**src/rtl/pip_pkg.sv**
```systemverilog
// Shared pipeline encodings: ALU op codes, register index width, control bit positions.
package pip_pkg;

  localparam int REG_W  = 5;
  localparam int CTRL_W = 3;

  // ex_ctrl / id_ctrl layout is {regwrite, memtoreg, memwrite}
  localparam int CTRL_REGWRITE = 2;
  localparam int CTRL_MEMTOREG = 1;
  localparam int CTRL_MEMWRITE = 0;

  typedef enum logic [1:0] {
    ALU_ADD = 2'b00,
    ALU_SUB = 2'b01,
    ALU_OR  = 2'b10,
    ALU_SLT = 2'b11
  } alu_op_e;

endpackage

```
**src/rtl/id_ex_stage_fwd_mux.sv**
```systemverilog
// Operand forwarding mux: picks EX/MEM result, then MEM/WB result, else the registered value.
module fwd_mux
  import pip_pkg::*;
#(
  parameter int DATA_W = 32
) (
  input  logic [REG_W-1:0]  idx_i,
  input  logic [DATA_W-1:0] reg_data_i,
  input  logic [REG_W-1:0]  exmem_rd_i,
  input  logic [DATA_W-1:0] exmem_result_i,
  input  logic [REG_W-1:0]  memwb_rd_i,
  input  logic [DATA_W-1:0] memwb_result_i,
  output logic [DATA_W-1:0] operand_o
);

  logic hit_exmem;
  logic hit_memwb;

  // r0 is hardwired, so it never takes a forwarded value
  assign hit_exmem = (idx_i != '0) && (idx_i == exmem_rd_i);
  assign hit_memwb = (idx_i != '0) && (idx_i == memwb_rd_i);

  assign operand_o = hit_exmem ? exmem_result_i :
                     hit_memwb ? memwb_result_i : reg_data_i;

endmodule

```
**src/rtl/id_ex_stage.sv**
```systemverilog
// ID/EX pipeline register with load-use stall and operand forwarding.
// Define ID_EX_FWD_EN to enable forwarding; otherwise any RAW hazard stalls.
module id_ex_stage
  import pip_pkg::*;
#(
  parameter int DATA_W = 32
) (
  input  logic              clk,
  input  logic              reset,
  input  logic              id_valid,
  input  logic [4:0]        id_rs,
  input  logic [4:0]        id_rt,
  input  logic [4:0]        id_rd,
  input  logic [DATA_W-1:0] id_rs_data,
  input  logic [DATA_W-1:0] id_rt_data,
  input  logic [DATA_W-1:0] id_imm,
  input  logic [1:0]        id_alu_op,
  input  logic              id_alusrc,
  input  logic [2:0]        id_ctrl,
  input  logic              flush,
  input  logic              ex_hold,
  input  logic [4:0]        exmem_rd,
  input  logic [4:0]        memwb_rd,
  input  logic [DATA_W-1:0] exmem_result,
  input  logic [DATA_W-1:0] memwb_result,
  output logic              load_use_stall,
  output logic              ex_valid,
  output logic [DATA_W-1:0] alu_a,
  output logic [DATA_W-1:0] alu_b,
  output logic [1:0]        ex_alu_op,
  output logic [4:0]        ex_rd,
  output logic [DATA_W-1:0] ex_store_data,
  output logic [2:0]        ex_ctrl
);

  logic              valid_q, valid_d;
  logic [REG_W-1:0]  rs_q, rs_d, rt_q, rt_d, rd_q, rd_d;
  logic [DATA_W-1:0] rs_data_q, rs_data_d, rt_data_q, rt_data_d, imm_q, imm_d;
  alu_op_e           alu_op_q, alu_op_d;
  logic              alusrc_q, alusrc_d;
  logic [CTRL_W-1:0] ctrl_q, ctrl_d;

  logic [REG_W-1:0]  fwd_exmem_rd, fwd_memwb_rd;
  logic [DATA_W-1:0] rs_fwd, rt_fwd;
  logic              hazard;

`ifdef ID_EX_FWD_EN
  assign fwd_exmem_rd = exmem_rd;
  assign fwd_memwb_rd = memwb_rd;
  // Only a load in EX cannot be covered by forwarding
  assign hazard = valid_q && ctrl_q[CTRL_MEMTOREG] && (rd_q != '0) && id_valid &&
                  ((rd_q == id_rs) || (rd_q == id_rt));
`else
  logic rs_raw, rt_raw;
  logic unused_memwb_rd;

  // Forwarding disabled: tying the forward indices to r0 makes the muxes pass registered data
  assign fwd_exmem_rd    = '0;
  assign fwd_memwb_rd    = '0;
  assign unused_memwb_rd = ^memwb_rd;
  assign rs_raw = (id_rs != '0) &&
                  ((valid_q && ctrl_q[CTRL_REGWRITE] && (rd_q == id_rs)) || (exmem_rd == id_rs));
  assign rt_raw = (id_rt != '0) &&
                  ((valid_q && ctrl_q[CTRL_REGWRITE] && (rd_q == id_rt)) || (exmem_rd == id_rt));
  assign hazard = id_valid && (rs_raw || rt_raw);
`endif

  assign load_use_stall = hazard && !ex_hold;

  always_comb begin
    valid_d   = valid_q;
    rs_d      = rs_q;
    rt_d      = rt_q;
    rd_d      = rd_q;
    rs_data_d = rs_data_q;
    rt_data_d = rt_data_q;
    imm_d     = imm_q;
    alu_op_d  = alu_op_q;
    alusrc_d  = alusrc_q;
    ctrl_d    = ctrl_q;
    // Flush overrides hold; a stall inserts a bubble while ID waits
    if (flush || load_use_stall) begin
      valid_d   = 1'b0;
      rs_d      = '0;
      rt_d      = '0;
      rd_d      = '0;
      rs_data_d = '0;
      rt_data_d = '0;
      imm_d     = '0;
      alu_op_d  = ALU_ADD;
      alusrc_d  = 1'b0;
      ctrl_d    = '0;
    end else if (!ex_hold) begin
      valid_d   = id_valid;
      rs_d      = id_rs;
      rt_d      = id_rt;
      rd_d      = id_rd;
      rs_data_d = id_rs_data;
      rt_data_d = id_rt_data;
      imm_d     = id_imm;
      alu_op_d  = alu_op_e'(id_alu_op);
      alusrc_d  = id_alusrc;
      ctrl_d    = id_ctrl;
    end
  end

  always_ff @(posedge clk) begin
    if (reset) begin
      valid_q   <= 1'b0;
      rs_q      <= '0;
      rt_q      <= '0;
      rd_q      <= '0;
      rs_data_q <= '0;
      rt_data_q <= '0;
      imm_q     <= '0;
      alu_op_q  <= ALU_ADD;
      alusrc_q  <= 1'b0;
      ctrl_q    <= '0;
    end else begin
      valid_q   <= valid_d;
      rs_q      <= rs_d;
      rt_q      <= rt_d;
      rd_q      <= rd_d;
      rs_data_q <= rs_data_d;
      rt_data_q <= rt_data_d;
      imm_q     <= imm_d;
      alu_op_q  <= alu_op_d;
      alusrc_q  <= alusrc_d;
      ctrl_q    <= ctrl_d;
    end
  end

  fwd_mux #(.DATA_W(DATA_W)) u_fwd_rs (
    .idx_i          (rs_q),
    .reg_data_i     (rs_data_q),
    .exmem_rd_i     (fwd_exmem_rd),
    .exmem_result_i (exmem_result),
    .memwb_rd_i     (fwd_memwb_rd),
    .memwb_result_i (memwb_result),
    .operand_o      (rs_fwd)
  );

  fwd_mux #(.DATA_W(DATA_W)) u_fwd_rt (
    .idx_i          (rt_q),
    .reg_data_i     (rt_data_q),
    .exmem_rd_i     (fwd_exmem_rd),
    .exmem_result_i (exmem_result),
    .memwb_rd_i     (fwd_memwb_rd),
    .memwb_result_i (memwb_result),
    .operand_o      (rt_fwd)
  );

  assign ex_valid      = valid_q;
  assign ex_rd         = rd_q;
  assign ex_ctrl       = ctrl_q;
  assign ex_alu_op     = alu_op_q;
  assign alu_a         = rs_fwd;
  assign alu_b         = alusrc_q ? imm_q : rt_fwd;
  assign ex_store_data = rt_fwd;

endmodule

```
**config.mk**
```make
export PLATFORM = asap7
export DESIGN_NAME = id_ex_stage
export DESIGN_NICKNAME = d
export VERILOG_FILES = /design/src/rtl/pip_pkg.sv /design/src/rtl/id_ex_stage_fwd_mux.sv /design/src/rtl/id_ex_stage.sv
export SDC_FILE = /design/constraint.sdc
export NUM_CORES = 1
export LEC_CHECK = 0
export ABC_AREA = 1
export BUFFER_PORTS_ARGS = -buffer_cell BUFx3_ASAP7_75t_R
export CORE_ASPECT_RATIO = 0.5
export CORE_MARGIN = 1
export CORE_UTILIZATION = 40
export CORNER = BC
export DETAILED_ROUTE_END_ITERATION = 10
export PLACE_DENSITY = 0.69
export SYNTH_ARGS = -nofsm -noshare
export SYNTH_HDL_FRONTEND = slang
export SYNTH_SLANG_ARGS = --single-unit
export TNS_END_PERCENT = 5
```
**constraint.sdc**
```tcl
# times in ps, capacitances in fF
create_clock -name clk -period 420 [get_ports clk]
set_input_delay 21 -clock clk [delete_from_list [all_inputs] [get_ports clk]]
set_output_delay 21 -clock clk [all_outputs]
set_load 10 [all_outputs]
```
Word-level counts from Yosys, hierarchy flattened
Cells that the tools add are included.
Word-level totals
  flip-flop bits (word level): 118
  bits of input ports: 196
  word-level logic and storage cells: 38
Cells by class
  muxes and demuxes: 3
  reduce and logical (&&, ||, !) cells: 21
  equal/unequal tests: 4
Operators with widths (count)
  32-bit two-way mux: 3
  5-bit == test: 4
  5-bit nonzero test: 4
  5-bit logical NOT: 2
  1-bit logical AND: 9
  1-bit logical OR: 4
  2-bit OR reduction: 1
  1-bit logical NOT: 1

Depth between registers and ports, before layout
Gate-level depths: netlist (run 1).
  depth after elaboration: 9
  mapped depth: 9

Hierarchy
Synthesis (run 1) repeated with hierarchy kept, for this count alone.
Second synthesis, totals
  cells, all modules: 1115
  area, all modules: 147.841 µm²
By module, submodules not included
  id_ex_stage: instances 1, area each 108.329 µm², cells an instance 721, sequential area each 34.409 µm²
  fwd_mux: instances 2, area each 19.756 µm², cells an instance 197, sequential area each 0.000 µm²

Worst setup path after synthesis (run 1)
OpenSTA, ideal clock, no wires.
  path type: register to register
  start: register rd_q[3], in the netlist ex_rd[3]
  end: register rs_data_q[5]
  path slack: 227.9 ps
  path buffers: 3
  library setup time: 14.5 ps
  cell stages (with the launch flop): 10
  data required time: 405.5 ps
  arrival: 177.6 ps
  cell sequence: DFFHQNx1 > XOR2x2 > NAND3x1 > NOR2x1 > OAI21x1 > AOI21x1 > BUFx6f > BUFx6f > BUFx12f > NOR3x2
On the way
  cells in the longest elaborated chain, start to end: 9
  elaborated cells between the ends (all ways): 13
  those cells by class: eq/ne: 2; reduce/logical: 11
RTL lines
  start, declared: RTL line id_ex_stage.sv:37  | logic [REG_W-1:0] rs_q, rs_d, rt_q, rt_d, rd_q, rd_d;
  start signal, assigned: RTL line id_ex_stage.sv:123  | rd_q <= rd_d;
  5-bit == test (on tied branches): RTL line id_ex_stage.sv:62, id_ex_stage.sv:64
  1-bit logical AND (on tied branches): RTL line id_ex_stage.sv:62, id_ex_stage.sv:64
  1-bit logical OR (on tied branches): RTL line id_ex_stage.sv:62, id_ex_stage.sv:64
  1-bit logical AND (on tied branches): RTL line id_ex_stage.sv:61, id_ex_stage.sv:63
  1-bit logical OR *: RTL line id_ex_stage.sv:65  | assign hazard = id_valid && (rs_raw || rt_raw);
  1-bit logical AND *: RTL line id_ex_stage.sv:65
  1-bit logical AND *: RTL line id_ex_stage.sv:68  | assign load_use_stall = hazard && !ex_hold;
  1-bit logical OR *: RTL line id_ex_stage.sv:82  | if (flush || load_use_stall) begin
  2-bit OR reduction (no source line) *
  end signal, assigned: RTL line id_ex_stage.sv:124  | rs_data_q <= rs_data_d;
  end, declared: RTL line id_ex_stage.sv:38  | logic [DATA_W-1:0] rs_data_q, rs_data_d, rt_data_q, rt_data_d, imm_q, imm_d;
Every way passes the cells marked *; elsewhere a longest branch is shown, timed or not.
A chain may end at the register's enable or synchronous reset.

Final worst setup path (run 1)
  start: register rd_q[3], in the netlist ex_rd[3]
  end: output load_use_stall
On the way
  cells in the longest elaborated chain, start to end: 7
  elaborated cells between the ends (all ways): 11
  those cells by class: eq/ne: 2; reduce/logical: 9
RTL lines
  5-bit == test (on tied branches): RTL line id_ex_stage.sv:62, id_ex_stage.sv:64
  1-bit logical AND (on tied branches): RTL line id_ex_stage.sv:62, id_ex_stage.sv:64
  1-bit logical OR (on tied branches): RTL line id_ex_stage.sv:62, id_ex_stage.sv:64
  1-bit logical AND (on tied branches): RTL line id_ex_stage.sv:61, id_ex_stage.sv:63
  1-bit logical OR *: RTL line id_ex_stage.sv:65
  1-bit logical AND *: RTL line id_ex_stage.sv:65
  1-bit logical AND *: RTL line id_ex_stage.sv:68
  end, declared: RTL line id_ex_stage.sv:26  | output logic load_use_stall,
Marks and branches as above.

==> metrics.md, run 1 <==
| Metric | Value |
|---|---|
| Outcome | `finished clean` |
| Worst skew pair latency | `50 ps` |
| Vias in the first global route | `6855` |
| Hold crit path type | `input port to register` |
| First-pass GRT wire length | `3080 um` |
| Total GRT Usage | `8.23%` |
| Post-layout util | `54.6%` |
| Number of library cell types mapped by synthesis | `19` |
| Site row count | `38` |
| Worst IR drop on VDD | `0.00286 V` |
| Top cells by area, synth | `DFFHQNx1 (36%), NOR3x1 (18%), NOR2x1 (14%), AO21x1 (14%), INVx1 (3.8%)` |
| Tmin final | `310 ps` |
| Via Count | `6557` |
| CTS Sinks | `108` |
| Post-synthesis sequential area ratio | `35.8%` |
| Deepest clock path buffer count | `2` |
| Crit-path max FO | `20` |
| Via-to-Cell Ratio | `6.21` |
| Tcrit/Tclk final | `73.7%` |
| # fillers | `1052` |
| Ports | `304` |
| Worst R2R End | `rt_data_q[18]$_SDFFE_PP0N_` |
| Critical R2R Launch | `ex_rd[3]$_SDFFE_PP0N_` |
| Synthesized Nets | `863` |
| Req. time, crit path | `399 ps` |
| Worst slew pin tran | `219 ps` |
| Final setup viols | `0` |
| GPL Wtd Cong | `0.559` |
| Worst-path clk slew | `23 ps` |
| HP Start | `id_rs_data[30]` |
| Antenna Violating Nets Remaining | `0` |
| # resized after CTS | `0` |
| FMAX | `3.23 GHz` |
| RSZ-0062 raised after global routing | `no` |
| PD cells | `8000 nW/um2` |
| Synth Cell Area | `87.9 um2` |
| Critical path endpoint category | `output port` |
| Final Routed Wirelength | `1880 um` |
| PortBufs | `234` |
| CP Class | `register to output port` |
| Final hold vios | `0` |
| R2R depth | `7` |
| Critical Path AT | `289 ps` |
| Starting DRT DRC Count | `88` |
| Root Buffer | `BUFx4` |
| Syn_area_per_cell | `0.132 um2` |
| TritonCTS Buffers | `9` |
| Crit path capture | `load_use_stall` |
| Max-slew violations | `0` |
| H-tree depth | `3` |
| ANT cells | `0` |
| Relative slew slack | `31.7%` |
| Worst R2R Setup Slack | `172 ps` |
| NumNets Final | `1171` |
| Largest net degree at the start of global routing | `120` |
| Max_cap viols | `0` |
| Fin Clk Skew | `2.81 ps` |
| Hpwl dp | `1300 um` |
| Die ar. | `287 um2` |
| Die Y | `12.5 um` |
| Initial core utilization | `41.0%` |
| Worst setup startpoint | `ex_rd[3]$_SDFFE_PP0N_` |
| Synth top area share | `35.8%` |
| CP Launch Type | `register` |
| Pre-Repair DR Iteration Count | `4` |
| Post-Syn Instances | `667` |
| P&R area growth vs syn | `33.1%` |
| Core ar. | `214 um2` |
| Die X | `23.0 um` |
| Global route total overflow | `0` |
| Leakage power | `67.6 nW` |
| CTS tree | `built` |
| Synthesized flop and latch total | `108` |
| Largest area contributor in the netlist | `DFFHQNx1` |
| DRC errors left | `0` |
| Share of cells above drive strength 1 | `40.9%` |
| Warnings from Yosys | `1` |
| Routed len/inst | `1.78 um` |
| Setup TNS | `0 ps` |
==> state kept, by name (all words and copies together) (netlist names) <==
name	count
alusrc_q	1
ex_alu_op	2
ex_ctrl	3
ex_rd	5
ex_valid	1
imm_q	32
rs_data_q	32
rt_data_q	32
==> worst max-delay path: stages, from the launching register on <==
cell	delay [ps]
DFFHQNx1	50
XOR2x2	30
NAND3x1	9
NOR2x1	10
OAI21x1	8
AOI21x1	50
BUFx6f	37
BUFx3	30
==> report_power, final <==
| group | total, mW | switching [mW] | internal [mW] | leakage, nW |
|---|---|---|---|---|
| Sequential | 0.420 | 0.0152 | 0.405 | 17.7 |
| Combinational | 0.295 | 0.161 | 0.133 | 48.6 |
| Clock | 0.222 | 0.131 | 0.0910 | 1.35 |
| Total | 0.937 | 0.307 | 0.629 | 67.6 |
==> Yosys cell counts <==
cell / instances
BUFx12f: 1
XOR2x2: 12
OR5x1: 2
NOR2x1: 141
DFFHQNx1: 108
XNOR2x2: 8
BUFx3: 10
OR2x2: 1
NOR3x1: 101
INVx1: 76
OA21x2: 1
AOI21x1: 1
NAND3x1: 2
NOR3x2: 10
BUFx6f: 2
NAND2x1: 8
AO21x1: 139
OAI21x1: 2
BUFx2: 42
==> cell families after synthesis <==
family                    synth area share [%]
and+or+nand+nor                           37.3
AOI/OAI and AO/OA                         14.3
buffers and inverters                     8.89
DFF                                       35.8
xor gates and xnor gates                  3.65
==> layout by cell type (no fill, tap or decap), types with 3 or more instances in the layout <==
cell      Yosys  final
BUFx3        10    237
NOR2x1      141    141
AO21x1      139    139
BUFx2        42    109
DFFHQNx1    108    107
NOR3x1      101    101
INVx1        76     76
XOR2x2       12     12
NOR3x2       10     10
BUFx4         0     10
XNOR2x2       8      8
NAND2x1       8      8
BUFx6f        2      6
BUFx4f        0      3
==> layer usage <==
metal,part of all wire (%),vias up,wire (um),track usage (%)
M6,0,0,0,0
M3,50,330,937,17.9
M2,36,3289,669,15.5
M5,9.0,0,170,4.06
M4,5.6,195,106,2.65
M7,0,-,0,0
M1,-,2743,-,-
==> cell type report <==
type | instances | area [um2] | area share, %
multi-input cells | 428 | 48.6 | 41.6
flip-flops and latches | 108 | 31.5 | 26.9
clock inverters | 2 | 0.175 | 0.150
repair buffers | 352 | 29.6 | 25.3
well taps | 76 | 2.22 | 1.89
inverters | 76 | 3.32 | 2.84
clock buffers | 14 | 1.57 | 1.35
==> worst min path at each step <==
stage,to,slack (ps),cells after the start
4_1_cts,ex_valid$_SDFFE_PP0N_,0.6,4
3_3_place_gp,rs_data_q[19]$_SDFFE_PP0N_,49,4
2_1_floorplan,rs_data_q[16]$_SDFFE_PP0N_,37,3
6_report,rs_data_q[30]$_SDFFE_PP0N_,6,5
3_5_place_dp,rs_data_q[19]$_SDFFE_PP0N_,50,4
5_1_grt,rs_data_q[24]$_SDFFE_PP0N_,2,5
==> per-stage QoR <==
step	cells	power, mW	cell area, um2	hold slack, ps	setup WS [ps]
CTS	1055	0.943	117	0.645	109
detailed placement	932	0.706	107	49.7	165
global placement	932	0.706	107	49.4	168
finish	1056	0.937	117	6.07	110
floorplan	667	0.630	87.9	37.5	228
global route	1056	0.964	117	1.72	98.9
==> what timing repair did <==
item / 4_1_cts / 5_1_grt
hold buffers: 107 / 1
setup buffers: 0 / 0
endpoints found under the setup margin: 0 / 0
endpoints found under the hold margin: 107 / 1
(Power assumes the default switching activity.)
==> run 2, diff against run 1 <==
ABC_AREA = 0   (was 1)
PLACE_DENSITY = 0.72   (was 0.69)
clock period = 320 ps   (was 420 ps; I/O delays follow)
==> run 2 against run 1 <==
  * Global-route usage rose by 0.50 points
  * Non-clock buffer count up 102
  * Synthesized cell count down 14%
  * Clock skew rose by 0.40 ps
  * Utilization rose by 8.7 points
  * Register-to-register slack got worse by 100 ps
  * Critical path type unchanged
==> metrics.md, run 2 <==
| Metric | Value |
|---|---|
| Worst IR drop on VDD | `0.00362 V` |
| RSZ-0062 raised after global routing | `no` |
| Largest regs | `imm_q: 32 flops, rs_data_q: 32 flops, rt_data_q: 32 flops` |
| PortBufs | `234` |
| Fin Clk Skew | `3.21 ps` |
| Antenna Violating Nets Remaining | `0` |
| Starting DRT DRC Count | `126` |
| Final Non-Filler Cells | `1071` |
| Hold Path Stages | `4` |
| Final setup viols | `0` |
| Largest net degree at the start of global routing | `90` |
| Combinational Power Share | `29.5%` |
| PD cells | `11800 nW/um2` |
| Routed len/inst | `1.66 um` |
| DRC errors left | `0` |
| CTS Sinks | `108` |
| Sequential share of power | `42.6%` |
| Ports | `304` |
| Die X | `21.1 um` |
| FMAX | `3.52 GHz` |
| H-tree depth | `3` |
| Via-to-Cell Ratio | `6.12` |
| Critical path endpoint category | `output port` |
| CP Class | `register to output port` |
| ANT cells | `0` |
| Req. time, crit path | `304 ps` |
| Final hold vios | `0` |
| # resized after CTS | `0` |
| Synthesized Nets | `771` |
| Outcome | `finished clean` |
| Synth top area share | `43.4%` |
| Clk pwr share | `27.9%` |
| TritonCTS Buffers | `9` |
| Worst slew pin tran | `156 ps` |
| Largest area contributor in the netlist | `DFFHQNx1` |
| Site row count | `34` |
| Most common cell in the netlist | `NAND2x1` |
| Max_cap viols | `0` |
| Commonest non-fill, non-tap cell in the layout | `BUFx3` |
| Adder-cell share of the synthesized area | `0%` |
| Critical R2R Launch | `ex_rd[4]$_SDFFE_PP0N_` |
| Sequential cell area | `31.5 um2` |
| R2R depth | `6` |
| Crit-path max FO | `37` |
| Via Count | `6552` |
| Synth Cell Area | `72.6 um2` |
| Dpl cells | `841` |
| Core ar. | `174 um2` |
| Deepest clock path buffer count | `2` |
| Number of library cell types mapped by synthesis | `23` |
| HP Start | `id_valid` |
| NumNets Final | `1194` |
| Pre-Repair DR Iteration Count | `3` |
| Switching share of power | `29.9%` |
| Detail Route M3 WL | `906 um` |
| P&R area growth vs syn | `52.0%` |
| Die Y | `11.5 um` |
| Warnings from Yosys | `1` |
| M2 wire length | `585 um` |
| Post-Syn Instances | `575` |
| Root Buffer | `BUFx4` |
| Multi-input gate area | `33.1 um2` |
| Global route total overflow | `0` |
| Hpwl dp | `1250 um` |
| Worst R2R Setup Slack | `69 ps` |
| Critical Path AT | `268 ps` |
| Post-synthesis simple-gate area fraction | `18.3%` |
| Final Routed Wirelength | `1770 um` |
| Hold path endpoint | `ex_valid$_SDFFE_PP0N_` |
| Hold crit path type | `input port to register` |
| Tmin final | `284 ps` |
| Max-slew violations | `0` |
| Main combinational cell family by area after synthesis | `compound AO/OA/AOI/OAI gates` |
| Total GRT Usage | `8.73%` |
| Top cells by area, synth | `DFFHQNx1 (43%), OA211x2 (17%), NAND2x1 (17%), INVx1 (6.5%), OA21x2 (4.8%)` |
| Top FF cell, synth | `DFFHQNx1` |
| Initial core utilization | `41.6%` |
| Synthesized flop and latch total | `108` |
| Xor and xnor area share after synthesis | `4.50%` |
| Async SR Flop Fraction | `0%` |
| Relative slew slack | `51.2%` |
| First-pass GRT wire length | `2810 um` |
| Vias in the first global route | `6241` |
| Most frequent cells in the layout | `BUFx3 (237), BUFx2 (216), NAND2x1 (138), INVx1 (108), DFFHQNx1 (107)` |
| DR WL M4 | `138 um` |
| # fillers | `901` |
| Net Sw Power | `388 uW` |
| Tcrit/Tclk final | `88.8%` |
| Synth top cells by count | `NAND2x1 (138), DFFHQNx1 (108), INVx1 (108)` |
| Leakage power | `73.8 nW` |
| CTS tree | `built` |
| Worst R2R End | `imm_q[15]$_SDFFE_PP0N_` |
| Worst setup startpoint | `alusrc_q$_SDFFE_PP0N_` |
| Setup bufs post-CTS | `0` |
| Worst skew pair latency | `49 ps` |
| GPL Wtd Cong | `0.545` |
| Internal power | `911 uW` |
| Post-synthesis compound-gate area fraction | `22.8%` |
| Syn_area_per_cell | `0.126 um2` |
| CP Launch Type | `register` |
| Setup TNS | `0 ps` |
| Post-synthesis sequential area ratio | `43.4%` |
| Die ar. | `243 um2` |
| Worst-path clk slew | `25 ps` |
| Share of cells above drive strength 1 | `63.0%` |
## run 2: changes by cell type in the layout (fill, tap and decap cells not counted), sizes merged, moves of 3 or more
cell   delta
NOR2    -141
OA211   +106
NAND2   +130
INV      +31
OR4       +3
AO21    -136
OA21     +33
AND2      +4
BUF     +103
NOR3    -111
## run 2: cell type report
cell class | instances | area share, %
Clock buffer | 15 | 2.07
Inverter | 108 | 4.28
Sequential cell | 108 | 28.5
Timing Repair Buffer | 454 | 33.3
Clock inverter | 1 | 0.0660
Multi-Input combinational cell | 317 | 30.0
Tap cell | 68 | 1.80
## run 2: per-stage QoR
stage	hold WS (ps)	util, %	setup WS [ps]	total power [mW]	area, um2
after floorplan	26.7	-	94.5	0.796	72.6
after global placement	37.3	53.0	82.6	0.895	92.5
after detailed placement	37.4	53.0	80.4	0.897	92.5
after CTS	-17.3	61.5	57.9	1.29	107
after global routing	0.974	63.3	32.2	1.33	110
final	2.45	63.3	35.8	1.30	110
## run 2: worst max-delay path by stage
stage | cells after the start | to
after global routing | 4 | alu_b[2]
after global placement | 7 | rt_data_q[20]$_SDFFE_PP0N_
after detailed placement | 7 | rt_data_q[17]$_SDFFE_PP0N_
after floorplan | 7 | rt_data_q[17]$_SDFFE_PP0N_
final | 4 | alu_b[2]
after CTS | 4 | alu_b[2]
## run 2: timing repair
| action | 4_1_cts | 5_1_grt |
|---|---|---|
| endpoints found under the hold margin | 107 | 21 |
| setup endpoints to repair | 0 | 0 |
| hold buffers | 172 | 42 |
## run 2: cell families (layout without fill, tap and decap cells)
logic type / count (synthesis) / after routing
AOI/OAI and AO/OA: 146 / 146
xor gates and xnor gates: 20 / 20
buffers and inverters: 150 / 578
DFF: 108 / 108
and+or+nand+nor: 151 / 151
## run 2: power groups by stage
stage / clock (mW) / sequential (mW) / combinational [mW]
6_report: 0.362 / 0.554 / 0.383
3_5_place_dp: 0 / 0.574 / 0.323
4_1_cts: 0.367 / 0.554 / 0.371
2_1_floorplan: 0 / 0.570 / 0.226
3_3_place_gp: 0 / 0.574 / 0.321
5_1_grt: 0.379 / 0.556 / 0.395
## run 2: worst max-delay path, stage by stage (launching register included)
cell and delay [ps]:
DFFHQNx2 82, BUFx6f 35, NAND2x1 23, OA21x2 19
BUFx3 21
## run 2: layer usage
metal | global-route usage [%] | share of wire, % | vias to the layer above
M1 | - | - | 2692
M2 | 16.3 | 33 | 3311
M3 | 19.0 | 51 | 366
M4 | 3.36 | 7.8 | 183
M5 | 3.80 | 8.1 | 0
M6 | 0 | 0 | 0
M7 | 0 | 0 | -
==> run 3, diff against run 2 <==
--- a/config.mk
+++ b/config.mk
@@ -6,5 +6,5 @@
 export NUM_CORES = 1
 export LEC_CHECK = 0
-export ABC_AREA = 0
+export ABC_AREA = 1
 export BUFFER_PORTS_ARGS = -buffer_cell BUFx3_ASAP7_75t_R
 export CORE_ASPECT_RATIO = 0.5
@@ -13,5 +13,5 @@
 export CORNER = BC
 export DETAILED_ROUTE_END_ITERATION = 10
-export PLACE_DENSITY = 0.72
+export PLACE_DENSITY = 0.69
 export SYNTH_ARGS = -nofsm -noshare
 export SYNTH_HDL_FRONTEND = slang
==> constraint.sdc (replaced) <==
# times in ps, capacitances in fF
create_clock -name clk -period 320 [get_ports clk]
set_input_delay 16 -clock clk [delete_from_list [all_inputs] [get_ports clk]]
set_output_delay 16 -clock clk [all_outputs]
set_load 2 [all_outputs]
==> run 3 against run 2 <==
  * Global-route usage shrank 0.32 points
  * Power shrank 7.9%
  * Clock-buffer cell count down 1
  * Setup slack better by 6.1 ps
  * Sequential share of layout area fell by 2.3 points
  * Die area is 18% higher
  * Clock skew rose by 0.16 ps
  * Clock power down 12%
  * Critical endpoint is now load_use_stall
  * Highest routed layer unchanged
==> metrics.md, run 3 (synthesis gave the netlist of run 1 again) <==
| Metric | Value |
|---|---|
| Sequential share of power | `45.9%` |
| # resized after CTS | `0` |
| Hold Path Stages | `5` |
| Clk pwr share | `26.6%` |
| Setup TNS | `0 ps` |
| Max_cap viols | `0` |
| Site row count | `38` |
| DRC errors left | `0` |
| RSZ-0062 raised after global routing | `no` |
| Initial core utilization | `41.0%` |
| HP Start | `id_rt_data[1]` |
| Vias in the first global route | `7065` |
| Core ar. | `214 um2` |
| GPL Wtd Cong | `0.556` |
| Die ar. | `287 um2` |
| Routed len/inst | `1.78 um` |
| Internal power | `860 uW` |
| Pre-Repair DR Iteration Count | `4` |
| Via Count | `6769` |
| Switching share of power | `28.1%` |
| Worst IR drop on VDD | `0.00343 V` |
| Relative slew slack | `59.5%` |
| Post-layout util | `56.0%` |
| Worst-path clk slew | `24 ps` |
| Largest regs | `imm_q: 32 flops, rs_data_q: 32 flops, rt_data_q: 32 flops` |
| Hold Slack | `2.34 ps` |
| Tmin final | `278 ps` |
| Global route total overflow | `0` |
| Most frequent cells in the layout | `BUFx3 (238), BUFx2 (144), NOR2x1 (141), AO21x1 (139), DFFHQNx1 (107)` |
| Combinational Power Share | `27.5%` |
| Final Routed Wirelength | `1950 um` |
| Total GRT Usage | `8.41%` |
| CP Class | `register to output port` |
| Via-to-Cell Ratio | `6.19` |
| FMAX | `3.60 GHz` |
| Post-Place Cell Area | `108 um2` |
| Hpwl dp | `1330 um` |
| Ports | `304` |
| Req. time, crit path | `304 ps` |
| Hold-fix buffers at CTS | `131` |
| CTS Sinks | `108` |
| Worst skew pair latency | `50 ps` |
| Worst R2R End | `rt_data_q[23]$_SDFFE_PP0N_` |
| Deepest clock path buffer count | `2` |
| Die X | `23.0 um` |
| Share of cells above drive strength 1 | `43.1%` |
| P&R area growth vs syn | `36.6%` |
| Final setup viols | `0` |
| TritonCTS Buffers | `9` |
| Outcome | `finished clean` |
| Leakage power | `69.7 nW` |
| Setup bufs post-CTS | `0` |
| Fin area | `120 um2` |
| Net Sw Power | `336 uW` |
| Final hold vios | `0` |
| Largest net degree at the start of global routing | `71` |
| Worst R2R Setup Slack | `98 ps` |
| Worst slew pin tran | `130 ps` |
| First-pass GRT wire length | `3140 um` |
| R2R depth | `7` |
| Root Buffer | `BUFx4` |
| Critical Path AT | `262 ps` |
| H-tree depth | `3` |
| PortBufs | `234` |
| Commonest non-fill, non-tap cell in the layout | `BUFx3` |
| Fin Clk Skew | `3.38 ps` |
| Max-slew violations | `0` |
| Die Y | `12.5 um` |
| Starting DRT DRC Count | `116` |
| Crit-path max FO | `43` |
| CP Launch Type | `register` |
| CTS tree | `built` |
| NumNets Final | `1209` |
| Hold crit path type | `input port to register` |
| Antenna Violating Nets Remaining | `0` |
| Critical R2R Launch | `ex_rd[3]$_SDFFE_PP0N_` |
| Critical path endpoint category | `output port` |
| PD cells | `9960 nW/um2` |
| ANT cells | `0` |
| Hold path endpoint | `rt_data_q[1]$_SDFFE_PP0N_` |
| Tcrit/Tclk final | `86.9%` |
==> run 3: layout make-up <==
cell class	instances	area, um2
clock inverters	1	0.117
well taps	76	2.22
repair buffers	390	32.4
inverters	76	3.32
multi-input cells	428	48.6
fillers	1081	94.3
clock buffers	14	1.85
flip-flops and latches	108	31.5
==> run 3: worst max path at each step <==
stage	slack (ps)	depth (start not counted)	startpoint	to
after global placement	96	7	ex_rd[3]$_SDFFE_PP0N_	load_use_stall
after CTS	39	7	ex_rd[3]$_SDFFE_PP0N_	load_use_stall
after floorplan	128	9	ex_rd[3]$_SDFFE_PP0N_	rs_data_q[5]$_SDFFE_PP0N_
final	42	7	ex_rd[3]$_SDFFE_PP0N_	load_use_stall
after detailed placement	99	7	ex_rd[3]$_SDFFE_PP0N_	load_use_stall
after global routing	31	7	ex_rd[3]$_SDFFE_PP0N_	load_use_stall
==> run 3: power by group through the flow <==
stage	sequential [mW]	combinational [mW]	clock (mW)
floorplan	0.565	0.193	0
global placement	0.569	0.286	0
detailed placement	0.568	0.287	0
CTS	0.549	0.325	0.325
global route	0.551	0.342	0.339
finish	0.549	0.329	0.319
==> run 3: critical path, cell delays in order (launching register included) <==
cell and delay, ps:
DFFHQNx1 50, XOR2x2 27, NAND3x1 12, NOR2x1 12, OAI21x1 12, AOI21x1 17
BUFx6f 40, BUFx3 30
==> run 3: layer usage <==
layer,wire length (um),GRT usage (%),vias up
M3,997,18.8,313
M7,0,0,-
M4,98,2.58,191
M6,0,0,0
M1,-,-,2816
M2,681,15.6,3449
M5,170,4.05,0
==> run 3: per-stage QoR <==
| step | worst slack (ps) | std cells | power (mW) |
|---|---|---|---|
| finish | 41.9 | 1093 | 1.20 |
| global route | 30.8 | 1093 | 1.23 |
| CTS | 39.1 | 1080 | 1.20 |
| detailed placement | 99.1 | 934 | 0.856 |
| global placement | 96.2 | 934 | 0.854 |
| floorplan | 128 | 667 | 0.757 |
